## config.mk

```make
export PLATFORM = asap7
export DESIGN_NAME = mult4u_tr_sched
export DESIGN_NICKNAME = d
export VERILOG_FILES = /design/src/rtl/mult4u_tr_sched.sv
export SDC_FILE = /design/constraint.sdc
export NUM_CORES = 1
export LEC_CHECK = 0
export BUFFER_PORTS_ARGS = -buffer_cell BUFx2_ASAP7_75t_R
export CAP_MARGIN = 20
export CORE_AREA = 1 1 14.4 13.2
export CORNER = TC
export CTS_CLUSTER_SIZE = 8
export DETAILED_ROUTE_END_ITERATION = 6
export DIE_AREA = 0 0 15.4 14.2
export SKIP_CTS_REPAIR_TIMING = 1
export SLEW_MARGIN = 20
export SYNTH_ARGS = -nofsm -noshare
export SYNTH_HDL_FRONTEND = slang
export SYNTH_SLANG_ARGS = --single-unit
```

## constraint.sdc

```tcl
# times in ps, capacitances in fF
create_clock -name clk -period 340 [get_ports clk]
set_input_delay 68 -clock clk [delete_from_list [all_inputs] [get_ports clk]]
set_output_delay 68 -clock clk [all_outputs]
set_load 1 [all_outputs]
```

## src/rtl/mult4u_tr_sched.sv

```systemverilog
// Time-redundant scheduler around one shared combinational 4x4 multiplier.
// Each operation is evaluated (A,B), then (B,A), and a voting third pass runs on mismatch.
module mult4u_tr_sched #(
  parameter int CNT_W   = 8,
  parameter bit SWAP_EN = 1'b1
) (
  input  logic             clk,
  input  logic             rst_n,
  input  logic             req0_valid,
  input  logic [3:0]       req0_a,
  input  logic [3:0]       req0_b,
  output logic             req0_ready,
  input  logic             req1_valid,
  input  logic [3:0]       req1_a,
  input  logic [3:0]       req1_b,
  output logic             req1_ready,
  output logic [3:0]       mul_a,
  output logic [3:0]       mul_b,
  input  logic [7:0]       mul_p,
  output logic             rsp_valid,
  input  logic             rsp_ready,
  output logic             rsp_id,
  output logic [7:0]       rsp_p,
  output logic             rsp_corr,
  output logic             rsp_err,
  output logic [CNT_W-1:0] err_count
);

  typedef enum logic [2:0] {IDLE, RUN1, RUN2, RUN3, RESP} state_t;

  state_t           r_state;
  state_t           w_state_next;
  logic             r_last_grant;
  logic             r_id;
  logic [3:0]       r_a;
  logic [3:0]       r_b;
  logic [7:0]       r_p1;
  logic [7:0]       r_p2;
  logic [7:0]       r_res;
  logic             r_corr;
  logic             r_err;
  logic [CNT_W-1:0] r_err_cnt;

  logic w_grant0;
  logic w_grant1;
  logic w_accept;
  logic w_sel;
  logic w_match12;
  logic w_vote_ok;
  logic w_cnt_max;

  // Round robin: on contention the requester that did not win last time goes.
  assign w_grant0 = req0_valid && (!req1_valid || r_last_grant);
  assign w_grant1 = req1_valid && (!req0_valid || !r_last_grant);

  assign req0_ready = (r_state == IDLE) && w_grant0;
  assign req1_ready = (r_state == IDLE) && w_grant1;
  assign w_accept   = req0_ready || req1_ready;
  assign w_sel      = req1_ready;

  assign w_match12 = (mul_p == r_p1);
  assign w_vote_ok = (mul_p == r_p1) || (mul_p == r_p2);
  assign w_cnt_max = (r_err_cnt == {CNT_W{1'b1}});

  always_ff @(posedge clk or negedge rst_n) begin
    if (!rst_n) begin
      r_state <= IDLE;
    end else begin
      r_state <= w_state_next;
    end
  end

  always_comb begin
    w_state_next = r_state;
    mul_a        = 4'd0;
    mul_b        = 4'd0;
    case (r_state)
      IDLE: begin
        if (w_accept) w_state_next = RUN1;
      end
      RUN1: begin
        mul_a        = r_a;
        mul_b        = r_b;
        w_state_next = RUN2;
      end
      RUN2: begin
        mul_a        = SWAP_EN ? r_b : r_a;
        mul_b        = SWAP_EN ? r_a : r_b;
        w_state_next = w_match12 ? RESP : RUN3;
      end
      RUN3: begin
        mul_a        = r_a;
        mul_b        = r_b;
        w_state_next = RESP;
      end
      RESP: begin
        if (rsp_ready) w_state_next = IDLE;
      end
      default: w_state_next = IDLE;
    endcase
  end

  always_ff @(posedge clk or negedge rst_n) begin
    if (!rst_n) begin
      r_last_grant <= 1'b1;
      r_id         <= 1'b0;
      r_a          <= 4'd0;
      r_b          <= 4'd0;
      r_p1         <= 8'd0;
      r_p2         <= 8'd0;
      r_res        <= 8'd0;
      r_corr       <= 1'b0;
      r_err        <= 1'b0;
      r_err_cnt    <= '0;
    end else begin
      case (r_state)
        IDLE: begin
          if (w_accept) begin
            r_a          <= w_sel ? req1_a : req0_a;
            r_b          <= w_sel ? req1_b : req0_b;
            r_id         <= w_sel;
            r_last_grant <= w_sel;
          end
        end
        RUN1: r_p1 <= mul_p;
        RUN2: begin
          r_p2 <= mul_p;
          if (w_match12) begin
            r_res  <= r_p1;
            r_corr <= 1'b0;
            r_err  <= 1'b0;
          end else if (!w_cnt_max) begin
            r_err_cnt <= r_err_cnt + 1'b1;
          end
        end
        RUN3: begin
          r_res  <= mul_p;
          r_corr <= w_vote_ok;
          r_err  <= !w_vote_ok;
        end
        default: ;
      endcase
    end
  end

  // Response fields read as zero outside RESP so idle outputs match reset.
  assign rsp_valid = (r_state == RESP);
  assign rsp_id    = rsp_valid && r_id;
  assign rsp_p     = rsp_valid ? r_res : 8'd0;
  assign rsp_corr  = rsp_valid && r_corr;
  assign rsp_err   = rsp_valid && r_err;
  assign err_count = r_err_cnt;

endmodule

```

# After elaboration in Yosys (flattened, before gate mapping)
# Index checks and enable logic that the tools add are counted.
dict set report totals {
  ff_bits 47
  latchBits 0
  mem_bits_rw 0
  rom_bits 0
  out_inout_bits 30
  word_cells 60
  n_memories 0
}
dict set report classes {
  add_sub_neg 1
  multipliers 0
  div_mod_pow 0
  order_cmp 0
  eq_ne 10
  n_shift 0
  mux 14
  bitwise_logic 2
  reduce_logical 22
}
# op count
set ops {}
lappend ops {{equality test 8 bit} 2}
lappend ops {{2-to-1 mux 8 bit} 2}
lappend ops {{case mux 4 bit (2 select lines)} 2}
lappend ops {{case mux 8 bit (2 select lines)} 1}
lappend ops {{case mux 3 bit (5 select lines)} 1}
lappend ops {{2-to-1 mux 3 bit} 3}
lappend ops {{adder 8 x 1 -> 8 bit (second input constant)} 1}
lappend ops {{equality test 8 bit (second input constant)} 1}
lappend ops {{2-to-1 mux 4 bit} 2}
lappend ops {{logical AND 1 bit} 7}
lappend ops {{equality test 3 x 2 -> 1 bit (second input constant)} 2}
lappend ops {{AND reduction 2 bit} 3}
lappend ops {{zero test 1 bit} 4}
lappend ops {{logical OR 1 bit} 4}
lappend ops {{!= test 2 bit (second input constant)} 2}
lappend ops {{case mux 1 bit (2 select lines)} 2}
lappend ops {{equality test 3 x 1 -> 1 bit (second input constant)} 1}
lappend ops {{equality test 3 bit (second input constant)} 1}
lappend ops {{zero test 3 bit} 1}
lappend ops {{AND reduction 3 bit} 1}
lappend ops {{!= test 2 x 1 -> 1 bit (second input constant)} 1}
lappend ops {{inverter 1 bit} 2}
lappend ops {{nonzero test 2 bit} 1}
lappend ops {{OR reduction 2 bit} 1}
lappend ops {{2-to-1 mux 1 bit} 1}

# Logic depth before layout (Yosys ltp)
# Gate-level depths: netlist of the first run.
dict set report logic_depth {
  word_depth 7
  ltp_mapped 6
}

# Worst setup path before layout of the first run
# No wires, ideal clock.
dict set report synth_timing {
  path_type {reg-to-reg}
  start {reg r_state[2]}
  end {reg r_a[0]}
  arrival_ps 237.6
  required_ps 311.8
  path_slack_ps 74.2
  stages_incl_launch_ff 7
  n_path_buf 2
  period_less_slack_ps 265.8
  path_cell_list {DFFASRHQNx1 -> AND3x2 -> OA211x2 -> BUFx12f -> BUFx12f -> OA211x2 -> AOI21x1}
}
dict set report synth_between {
  elab_chain_len 4
}
# item line_no
set synth_rtl {}
lappend synth_rtl {{start, declared} 31} ;# state_t r_state;
lappend synth_rtl {{start signal, assigned} 69} ;# r_state <= w_state_next;
lappend synth_rtl {{zero test 3 bit *} 57} ;# assign req1_ready = (r_state == IDLE) && w_grant1;
lappend synth_rtl {{logical AND 1 bit *} 57}
lappend synth_rtl {{net req1_ready} 16} ;# output logic req1_ready,
lappend synth_rtl {{logical OR 1 bit} 58} ;# assign w_accept = req0_ready || req1_ready;
lappend synth_rtl {{AND reduction 2 bit (no line)} -}
lappend synth_rtl {{end signal, assigned} 119} ;# r_a <= w_sel ? req1_a : req0_a;
lappend synth_rtl {{end, declared} 35} ;# logic [3:0] r_a;
# Mark *: on every way through the listed nets, which the timed path passes. The rest lies on a longest branch.
# A chain may end at the register's enable or synchronous reset.

# Worst setup path in the final report of the first run
dict set report layout_timing {
  start {reg r_state[2]}
  end {out rsp_p[6]}
}
dict set report layout_between {
  elab_chain_len 2
}
# item line_no
set layout_rtl {}
lappend layout_rtl {{equality test 3 bit} 147} ;# assign rsp_valid = (r_state == RESP);
lappend layout_rtl {{2-to-1 mux 8 bit} 149} ;# assign rsp_p = rsp_valid ? r_res : 8'd0;
lappend layout_rtl {{end, declared} 23} ;# output logic [7:0] rsp_p,
# Every way passes these cells.

==> results of run 1 <==
-- registers in the layout (all words and copies together) (netlist names) --
register      flops
r_err             1
r_b               4
r_corr            1
r_res             8
err_count         8
r_last_grant      1
r_a               4
r_p1              8
r_p2              8
r_state           3
r_id              1
-- cell usage after synthesis, drive strengths merged --
cell type and count:
DFFASRHQN 47, NOR2 35, AO21 27, INV 24
AOI21 18, NAND2 14, XNOR2 14, BUF 13
OA21 10, AND3 9, OA211 9, OAI22 9
XOR2 8, OAI21 5, AND4 4, OR3 3
AND2 2, OR4 2, OR5 2, AND5 1
NAND3 1, TIEHI 1
-- layer usage --
layer | vias to the layer above | GRT usage | routed length [µm]
M4 | 43 | 0.0179 | 67
M2 | 1551 | 0.105 | 340
M3 | 130 | 0.0794 | 366
M5 | 0 | 0.0215 | 45
M7 | - | 0 | 0
M1 | 1036 | - | -
M6 | 0 | 0 | 0
-- worst min-delay path by stage --
stage,startpoint,to,slack [ps],cells past startpoint
after floorplan,rst_n,r_last_grant,41,0
after global placement,r_corr,r_corr,60,1
after detailed placement,r_corr,r_corr,60,1
after CTS,rst_n,err_count[7],22,1
after global routing,rst_n,err_count[7],22,1
final,rst_n,err_count[7],23,1
-- power breakdown --
group / total (µW) / switching, µW / internal [µW]
registers: 336 / 77.9 / 258
clock network: 91.6 / 59.9 / 31.7
logic: 468 / 233 / 235
total: 896 / 371 / 525
-- cells by family (layout without fill, tap and decap cells) --
group	count (synthesis)	count (layout)	share of synthesized area
compound gates	78	78	0.215
xor+xnor	22	22	0.0948
buf+inv	37	109	0.0635
flops	47	47	0.454
other cells	1	47	0.00111
simple gates	73	74	0.172
-- through the flow --
| stage | cell area [µm²] | cells | setup TNS [ps] | utilization |
|---|---|---|---|---|
| after floorplan | 41.2 | 304 | 0 | - |
| after global placement | 47.1 | 443 | 0 | 0.297 |
| after detailed placement | 47.1 | 443 | 0 | 0.297 |
| after CTS | 48.1 | 451 | -457 | 0.304 |
| after global routing | 50.3 | 465 | -113 | 0.317 |
| final | 50.3 | 465 | -8.15 | 0.317 |
-- cell type report --
type,count,area (µm²),area share
clock buffers,5,0.510,0.0101
well taps,88,2.57,0.0510
flip-flops and latches,47,17.8,0.354
multi-input cells,174,19.5,0.389
repair buffers,77,6.24,0.124
tie cells,47,2.06,0.0409
clock inverters,3,0.481,0.00957
inverters,24,1.08,0.0215
-- critical path, stage by stage, from the launching register on --
cell                     delay [ps]
DFFASRHQNx1_ASAP7_75t_R          79
BUFx3_ASAP7_75t_R                30
OR3x2_ASAP7_75t_R                45
BUFx12f_ASAP7_75t_R              28
NOR2x2_ASAP7_75t_R               10
BUFx3_ASAP7_75t_R                18
==> impl_summary.log, run 1 <==
INFO  metric outcome = finished, violations left
INFO  metric failed_checks = setup timing
INFO  metric synthesis.area_per_instance = approximately 0.15 µm²
INFO  metric min_path_type = input port to async pin
INFO  metric finClkSkew = 4.18 ps
INFO  metric leakagePower = 0.0369 µW
INFO  metric required = 272 ps
INFO  metric crit_type = register to output port
INFO  metric drc_errors = 0
INFO  metric area_delta_synth_final = 28.2%
INFO  metric synth_cell_types = 29
INFO  metric synth.yosys.warnings = 1
INFO  metric peakVddDrop = 3360 µV
INFO  metric cp_max_fo = 8
INFO  metric fp.dieH = 14.2 µm
INFO  metric worstReg2RegEnd = r_res[4]
INFO  metric pin_count_of_the_biggest_net_entering_global_routing = 27
INFO  metric clkTransAtPathRegs = 29 ps
INFO  metric worst_hold_slack = 22.6 ps
INFO  metric number_of_cts_inserted_buffers = 5
INFO  metric fp.dieArea = 219 µm²
INFO  metric instance_count_of_the_mapped_netlist = 258
INFO  metric first_pass_iters = 3
INFO  metric drv_slew = 0
INFO  metric cts_sinks = 47
INFO  metric cts_root_buf = BUFx4_ASAP7_75t_R
INFO  metric fmax = 2920 MHz
INFO  metric vias_in_the_first_global_route = about 2,500
INFO  metric fin_ws = -2.07 ps
INFO  metric h-tree-depth = 2
INFO  metric number_of_endpoints_with_negative_hold_slack_in_the_final_report = 0
INFO  metric most_used_cells_in_the_layout_excluding_fill_and_tap_cells = DFFASRHQNx1_ASAP7_75t_R, TIEHIx1_ASAP7_75t_R, BUFx2_ASAP7_75t_R
INFO  metric gr-usage-all-layers = 0.0453
INFO  metric post-route-min-period = 342 ps
INFO  metric avgViaCountPerCell = 5.94
INFO  metric overall_die_width = around 15 µm
INFO  metric startpoint = r_state[2]
INFO  metric yosys.area.top_type_share = 0.454
INFO  metric grt_first_pass_wirelength = between 1000 and 1500 µm
INFO  metric gp_congestion = 0.524
INFO  metric dp_hpwl = 622 µm
INFO  metric critPathLaunchType = register
INFO  metric synth_area_leader_cell = DFFASRHQNx1_ASAP7_75t_R
INFO  metric wl_per_cell = ~1.8 µm
INFO  metric yosys-top-cells-area = DFFASRHQNx1_ASAP7_75t_R, NOR2x1_ASAP7_75t_R, AO21x1_ASAP7_75t_R
INFO  metric num_antenna_cells = 0
INFO  metric timing.rr.start = r_state[2]
INFO  metric crit_end = rsp_p[6]
INFO  metric cp-end-kind = output port
INFO  metric drv.max_cap_violation_count = 0
INFO  metric grt_remaining_overflow = 0
INFO  metric fin_total_pwr = 896 µW
INFO  metric post_synthesis_sequential_element_count = 47
INFO  metric antenna_violating_nets_post_route = 0
INFO  metric reg2reg_depth = 6
INFO  metric finalWirelength = 820 µm
INFO  metric power.density_cell_area = roughly 18,000 mW/mm²
INFO  metric fin_nets = 405
INFO  metric syn_area = 39.2 µm²
INFO  metric drt-initial-drc-count = 58
INFO  metric timing_worst_slew_pin_value = 150 ps
INFO  metric dp_worst_setup_slack = about 41 ps
INFO  metric placement_rows = 44
INFO  metric initial_utilization = 0.248
INFO  metric num-fill-cells = 753
INFO  metric layout_worst_path_cycle_share = 1.01
INFO  metric reg2reg_slack = roughly 56 ps
INFO  metric top_level_ports = just under 60
INFO  metric setup_viol_count_final = 8
INFO  metric synth.yosys.seq_area_share = 0.454
INFO  metric final_layout_size_suffix_gt1_frac = 0.350
INFO  metric rsz0062_at_grt = true
INFO  metric crit_arrival = ~270 ps
INFO  metric slew_headroom = 0.530
INFO  metric cts_tree = done
INFO  metric port_buffers = 58
INFO  metric detailroute.via_count = 2,760
INFO  metric clk-insertion-delay-late = 60 ps
INFO  metric placeableCoreArea = 158 µm²
INFO  metric number_of_buffers_on_the_longest_clock_path = 2
Power figures use the tool's default switching activity.
==> run 2: changes to the inputs <==
CORE_AREA = 1 1 11 10.2   (was 1 1 14.4 13.2)
DIE_AREA = 0 0 12 11.2   (was 0 0 15.4 14.2)
HOLD_SLACK_MARGIN = 10.0   (was not set)
PLACE_DENSITY = 0.67   (was not set)
SETUP_SLACK_MARGIN = 10.0   (was not set)
==> impl_summary.log, run 2 (same netlist as run 1, synthesis figures left out) <==
INFO  metric initial_utilization = 0.443 (+0.196)
INFO  metric cts_tree = done
INFO  metric required = 272 ps (about the same)
INFO  metric clkPwrFrac = 0.095 (-0.007)
INFO  metric cp_top_family = flip-flops
INFO  metric pin_count_of_the_biggest_net_entering_global_routing = 28 (+3.7%)
INFO  metric gp_congestion = 0.539 (+3.0%)
INFO  metric reg2reg_depth = 5 (-1)
INFO  metric area_delta_synth_final = 24.6%
INFO  metric placeableCoreArea = 88.5 µm² (-44%)
INFO  metric num_antenna_cells = 0 (unchanged)
INFO  metric cts_root_buf = BUFx2_ASAP7_75t_R
INFO  metric fin_nets = 400 (-1.2%)
INFO  metric rsz0062_at_grt = true
INFO  metric gr-usage-all-layers = 0.0661 (+0.0207)
INFO  metric crit_type = register to output port
INFO  metric top_level_ports = 59 (unchanged)
INFO  metric number_of_cts_inserted_buffers = 5 (unchanged)
INFO  metric slowest_stage = DFFASRHQNx1_ASAP7_75t_R
INFO  metric dp_hpwl = 553 µm (-11%)
INFO  metric clkTransAtPathRegs = 45 ps (+16 ps)
INFO  metric power.density_cell_area = 18,000 mW/mm² (+1.0%)
INFO  metric outcome = completed
INFO  metric most_used_cells_in_the_layout_excluding_fill_and_tap_cells = DFFASRHQNx1_ASAP7_75t_R, TIEHIx1_ASAP7_75t_R, BUFx2_ASAP7_75t_R
INFO  metric reg2reg_slack = 63 ps (+7 ps)
INFO  metric grt_remaining_overflow = 0 (unchanged)
INFO  metric top_usage_layer = M2
INFO  metric fp.dieArea = 134 µm² (-39%)
INFO  metric final_layout_size_suffix_gt1_frac = 0.333 (-0.0168)
INFO  metric grt.m2_usage = 0.158 (+0.0531)
INFO  metric clk-insertion-delay-late = 56 ps (-4 ps)
INFO  metric crit_buf_inv = 3 (unchanged)
INFO  metric overall_die_width = 12 µm (-22%)
INFO  metric m3_usage = 0.118 (+0.0388)
INFO  metric number_of_buffers_on_the_longest_clock_path = 2 (unchanged)
INFO  metric finalWirelength = 728 µm (-11%)
INFO  metric crit_arrival = 270 ps (-4 ps)
INFO  metric timing_worst_slew_pin_value = 158 ps (+8.12 ps)
INFO  metric share_seq_of_total_power = 0.381 (+0.005)
INFO  metric drc_errors = 0 (unchanged)
INFO  metric switchingPower = 358 µW (-3.6%)
INFO  metric slew_headroom = 0.505 (-0.0254)
INFO  metric leakagePower = 0.0361 µW (-2.1%)
INFO  metric port_buffers = 58 (unchanged)
INFO  metric worst_path_largest_cell_delay = 81 ps (about the same)
INFO  metric worstReg2RegEnd = err_count[3]
INFO  metric dp_worst_setup_slack = 45.0 ps (+4.04 ps)
INFO  metric setup_viol_count_final = 0 (-8)
INFO  metric drv_slew = 0 (unchanged)
INFO  metric number_of_endpoints_with_negative_hold_slack_in_the_final_report = 0 (unchanged)
INFO  metric antenna_violating_nets_post_route = 0 (unchanged)
INFO  metric detailroute.via_count = 2,717 (-1.6%)
INFO  metric vias_in_the_first_global_route = 2,496 (-2.0%)
INFO  metric finClkSkew = 6.32 ps (+2.14 ps)
INFO  metric critPathMostFrequentCell = BUFx3_ASAP7_75t_R
INFO  metric drt-initial-drc-count = 71 (+22%)
INFO  metric fin_ws = 1.75 ps (+3.82 ps)
INFO  metric avgViaCountPerCell = 6.20 (+4.5%)
INFO  metric first_pass_iters = 3 (unchanged)
INFO  metric crit_chain = BUFx3, OR3x2, BUFx6f, NOR2x1, BUFx3
INFO  metric timing.rr.start = r_p1[5]
INFO  metric share_comb_of_total_power = 0.524 (+0.002)
INFO  metric cp_max_fo = 6 (-2)
INFO  metric cts_sinks = 47 (unchanged)
INFO  metric p_int = 522 µW (-0.47%)
INFO  metric post-route-min-period = 338 ps (-3.82 ps)
INFO  metric finalSetupTns = 0 ps (+8.15 ps)
INFO  metric critPathLaunchType = register
INFO  metric min_path_type = input port to async pin
INFO  metric cp-end-kind = output port
INFO  metric globalRoutem4Util = 0.0251 (+0.00721)
INFO  metric wl_per_cell = 1.66 µm (-5.7%)
INFO  metric grt_first_pass_wirelength = 1160 µm (-6.6%)
INFO  metric fp.dieH = 11.2 µm (-21%)
INFO  metric fmax = 2960 MHz (+1.1%)
INFO  metric layout_worst_path_cycle_share = 0.995 (-0.0112)
INFO  metric peakVddDrop = 5080 µV (+51%)
INFO  metric sw_frac_of_total = 0.406 (-0.00765)
INFO  metric drv.max_cap_violation_count = 0 (unchanged)
INFO  metric h-tree-depth = 2 (unchanged)
INFO  metric placement_rows = 33 (-25%)
run 2: cell count changes in the layout (fill, tap and decap cells not counted), sizes merged:
cell,before,now
INV,26,25
OR3,4,3
BUF,82,80
CKINVDC,1,0
run 2: worst max path at each step:
stage               depth (start not counted)        end  slack (ps)        from
floorplan                                   6     r_a[0]          74  r_state[2]
global placement                            4   mul_b[0]          47  r_state[0]
detailed placement                          4  rsp_valid          45  r_state[0]
CTS                                         4   mul_a[0]         -27  r_state[2]
global route                                5   rsp_p[6]          -7  r_state[2]
finish                                      5   rsp_p[6]           2  r_state[2]
run 2: power by group through the flow:
stage	logic [µW]	clock network [µW]	registers, µW
floorplan	360	0	329
global placement	417	0	337
detailed placement	421	0	338
CTS	422	85.3	332
global route	483	89.2	341
finish	461	83.8	336
run 2: metal layers:
layer | vias up | routed length (µm)
M1 | 1024 | -
M2 | 1511 | 294
M3 | 138 | 331
M4 | 44 | 60
M5 | 0 | 41
M6 | 0 | 0
M7 | - | 0
run 2: layout make-up:
type | instances | area [µm²]
inverters | 24 | 1.06
fillers | 495 | 39.6
multi-input cells | 173 | 19.3
repair buffers | 73 | 5.99
clock buffers | 7 | 0.642
tie cells | 47 | 2.06
clock inverters | 1 | 0.0875
well taps | 66 | 1.92
flip-flops and latches | 47 | 17.8
run 2: through the flow:
step | total power, µW | util | std cells | hold slack [ps] | instance area, µm²
6_report | 880 | 0.552 | 438 | 23.4 | 48.9
3_3_place_gp | 754 | 0.524 | 419 | 58.9 | 46.4
4_1_cts | 839 | 0.532 | 427 | 24.4 | 47.1
3_5_place_dp | 759 | 0.524 | 419 | 60.1 | 46.4
5_1_grt | 914 | 0.552 | 438 | 25.1 | 48.9
2_1_floorplan | 690 | - | 304 | 41.3 | 41.2
==> run 3: changes to the inputs <==
CELL_PAD_IN_SITES_DETAIL_PLACEMENT = 1   (was not set)
CELL_PAD_IN_SITES_GLOBAL_PLACEMENT = 1   (was not set)
PLACE_DENSITY = not set   (was 0.67)
PLACE_DENSITY_LB_ADDON = 0.1   (was not set)
==> impl_summary.log, run 3 (same netlist as run 1, synthesis figures left out) <==
INFO  metric outcome = completed
INFO  metric initial_utilization = 0.443 (unchanged)
INFO  metric number_of_buffers_on_the_longest_clock_path = 2 (unchanged)
INFO  metric gr-usage-all-layers = 0.0708 (+0.00478)
INFO  metric placeableCoreArea = 88.5 µm² (unchanged)
INFO  metric critPathLaunchType = register
INFO  metric overall_die_width = 12 µm (unchanged)
INFO  metric crit_arrival = 260 ps (-10 ps)
INFO  metric finClkSkew = 5.99 ps (-0.329 ps)
INFO  metric detailroute.via_count = 2,696 (-0.77%)
INFO  metric num_antenna_cells = 0 (unchanged)
INFO  metric area_delta_synth_final = 25.2%
INFO  metric clkTransAtPathRegs = 43 ps (-2 ps)
INFO  metric rsz0062_at_grt = true
INFO  metric timing_worst_slew_pin_value = 156 ps (-2.56 ps)
INFO  metric avgViaCountPerCell = 6.06 (-2.3%)
INFO  metric first_pass_iters = 2 (-1)
INFO  metric fp.dieArea = 134 µm² (unchanged)
INFO  metric crit_type = register to output port
INFO  metric vias_in_the_first_global_route = 2,567 (+2.8%)
INFO  metric timing.rr.start = r_state[2]
INFO  metric slew_headroom = 0.513 (+0.00801)
INFO  metric cts_root_buf = BUFx2_ASAP7_75t_R
INFO  metric fmax = 3050 MHz (+3.2%)
INFO  metric cp_max_fo = 5 (-1)
INFO  metric fin_nets = 407 (+1.8%)
INFO  metric setup_viol_count_final = 0 (unchanged)
INFO  metric fin_ws = 12.1 ps (+10.4 ps)
INFO  metric cts_sinks = 47 (unchanged)
INFO  metric cts_tree = done
INFO  metric grt_first_pass_wirelength = 1230 µm (+5.6%)
INFO  metric leakagePower = 0.0360 µW (-0.41%)
INFO  metric clk-insertion-delay-late = 57 ps (about the same)
INFO  metric drc_errors = 0 (unchanged)
INFO  metric number_of_cts_inserted_buffers = 5 (unchanged)
INFO  metric placement_rows = 33 (unchanged)
INFO  metric antenna_violating_nets_post_route = 0 (unchanged)
INFO  metric reg2reg_slack = 60 ps (-3 ps)
INFO  metric dp_hpwl = 580 µm (+4.9%)
INFO  metric finalCoreUtilization = 0.555 (+0.00231)
INFO  metric most_used_cells_in_the_layout_excluding_fill_and_tap_cells = BUFx2_ASAP7_75t_R, DFFASRHQNx1_ASAP7_75t_R, TIEHIx1_ASAP7_75t_R
INFO  metric num-fill-cells = 650 (+31%)
INFO  metric startpoint = r_state[2]
INFO  metric required = 272 ps (about the same)
INFO  metric min_path_type = input port to async pin
INFO  metric drv.max_cap_violation_count = 0 (unchanged)
INFO  metric peakVddDrop = 5540 µV (+9.0%)
INFO  metric layout_commonest_cell = BUFx2_ASAP7_75t_R
INFO  metric top_level_ports = 59 (unchanged)
INFO  metric port_buffers = 58 (unchanged)
INFO  metric number_of_endpoints_with_negative_hold_slack_in_the_final_report = 0 (unchanged)
INFO  metric final_layout_size_suffix_gt1_frac = 0.330 (-0.00352)
INFO  metric drv_slew = 0 (unchanged)
INFO  metric gp_congestion = 0.505 (-6.3%)
INFO  metric dp_worst_setup_slack = 45.0 ps (+0.0356 ps)
INFO  metric drt-initial-drc-count = 31 (-56%)
INFO  metric cp-end-kind = output port
INFO  metric pin_count_of_the_biggest_net_entering_global_routing = 31 (+11%)
INFO  metric fp.dieH = 11.2 µm (unchanged)
INFO  metric layout_worst_path_cycle_share = 0.964 (-0.0306)
INFO  metric power.density_cell_area = 18,300 mW/mm² (+1.7%)
INFO  metric wl_per_cell = 1.78 µm (+7.2%)
INFO  metric h-tree-depth = 2 (unchanged)
INFO  metric grt_remaining_overflow = 0 (unchanged)
INFO  metric fin_total_pwr = 898 µW (+2.1%)
INFO  metric finalWirelength = 793 µm (+8.9%)
INFO  metric post-route-min-period = 328 ps (-10.4 ps)
-- run 3: changes by cell type in the layout (fill, tap and decap cells not counted), moves of 2 or more --
cell and change:
BUFx3_ASAP7_75t_R -5, INVx2_ASAP7_75t_R +2, BUFx2_ASAP7_75t_R +9, NOR2x1_ASAP7_75t_R +7, INVx1_ASAP7_75t_R -2, NOR2x2_ASAP7_75t_R -7
-- run 3: worst paths after layout --
| check | endpoint | cells after the start |
|---|---|---|
| setup / recovery | mul_a[3] | 6 |
| hold / removal | err_count[1] | 1 |
| setup reg to reg | r_a[3] | 7 |
| hold reg to reg | r_id | 1 |
| max in group asynchronous | r_p1[3] | 2 |
| min in group clk | r_state[2] | 3 |
-- run 3: per-stage QoR --
| step | hold WS (ps) | instance area [µm²] | setup TNS [ps] | std cells |
|---|---|---|---|---|
| finish | 21.4 | 49.1 | 0 | 445 |
| global route | 23.9 | 49.1 | 0 | 445 |
| CTS | 26.8 | 47.4 | -414 | 429 |
| detailed placement | 59.8 | 46.5 | 0 | 421 |
| global placement | 59.5 | 46.5 | 0 | 421 |
| floorplan | 41.3 | 41.2 | 0 | 304 |
-- run 3: cell type report --
class / count / area [µm²] / share of cell area
clock buffers: 7 / 0.744 / 0.0151
inverters: 24 / 1.09 / 0.0223
tie cells: 47 / 2.06 / 0.0419
flip-flops and latches: 47 / 17.8 / 0.363
clock inverters: 1 / 0.0729 / 0.00148
multi-input cells: 175 / 19.1 / 0.389
well taps: 66 / 1.92 / 0.0392
repair buffers: 78 / 6.28 / 0.128
-- run 3: layer usage --
| metal | part of all wire | wire length (µm) | vias to the layer above | track usage |
|---|---|---|---|---|
| M7 | 0 | 0 | - | 0 |
| M6 | 0 | 0 | 0 | 0 |
| M5 | 0.043 | 34 | 0 | 0.0234 |
| M4 | 0.073 | 58 | 39 | 0.0236 |
| M3 | 0.47 | 369 | 130 | 0.136 |
| M2 | 0.42 | 330 | 1486 | 0.164 |
| M1 | - | - | 1041 | - |
-- run 3: worst max-delay path, stage by stage (launching register included) --
cell and delay [ps]:
DFFASRHQNx1_ASAP7_75t_R 68, BUFx3_ASAP7_75t_R 27, INVx2_ASAP7_75t_R 9, OR3x2_ASAP7_75t_R 37, BUFx6f_ASAP7_75t_R 24, OAI22x1_ASAP7_75t_R 14, BUFx3_ASAP7_75t_R 23
-- run 3: power by group --
part	switching [µW]	internal (µW)	total (µW)	leakage [µW]
registers	70.8	258	328	0.00861
clock network	52.1	38.4	90.5	0.000964
logic	235	244	479	0.0264
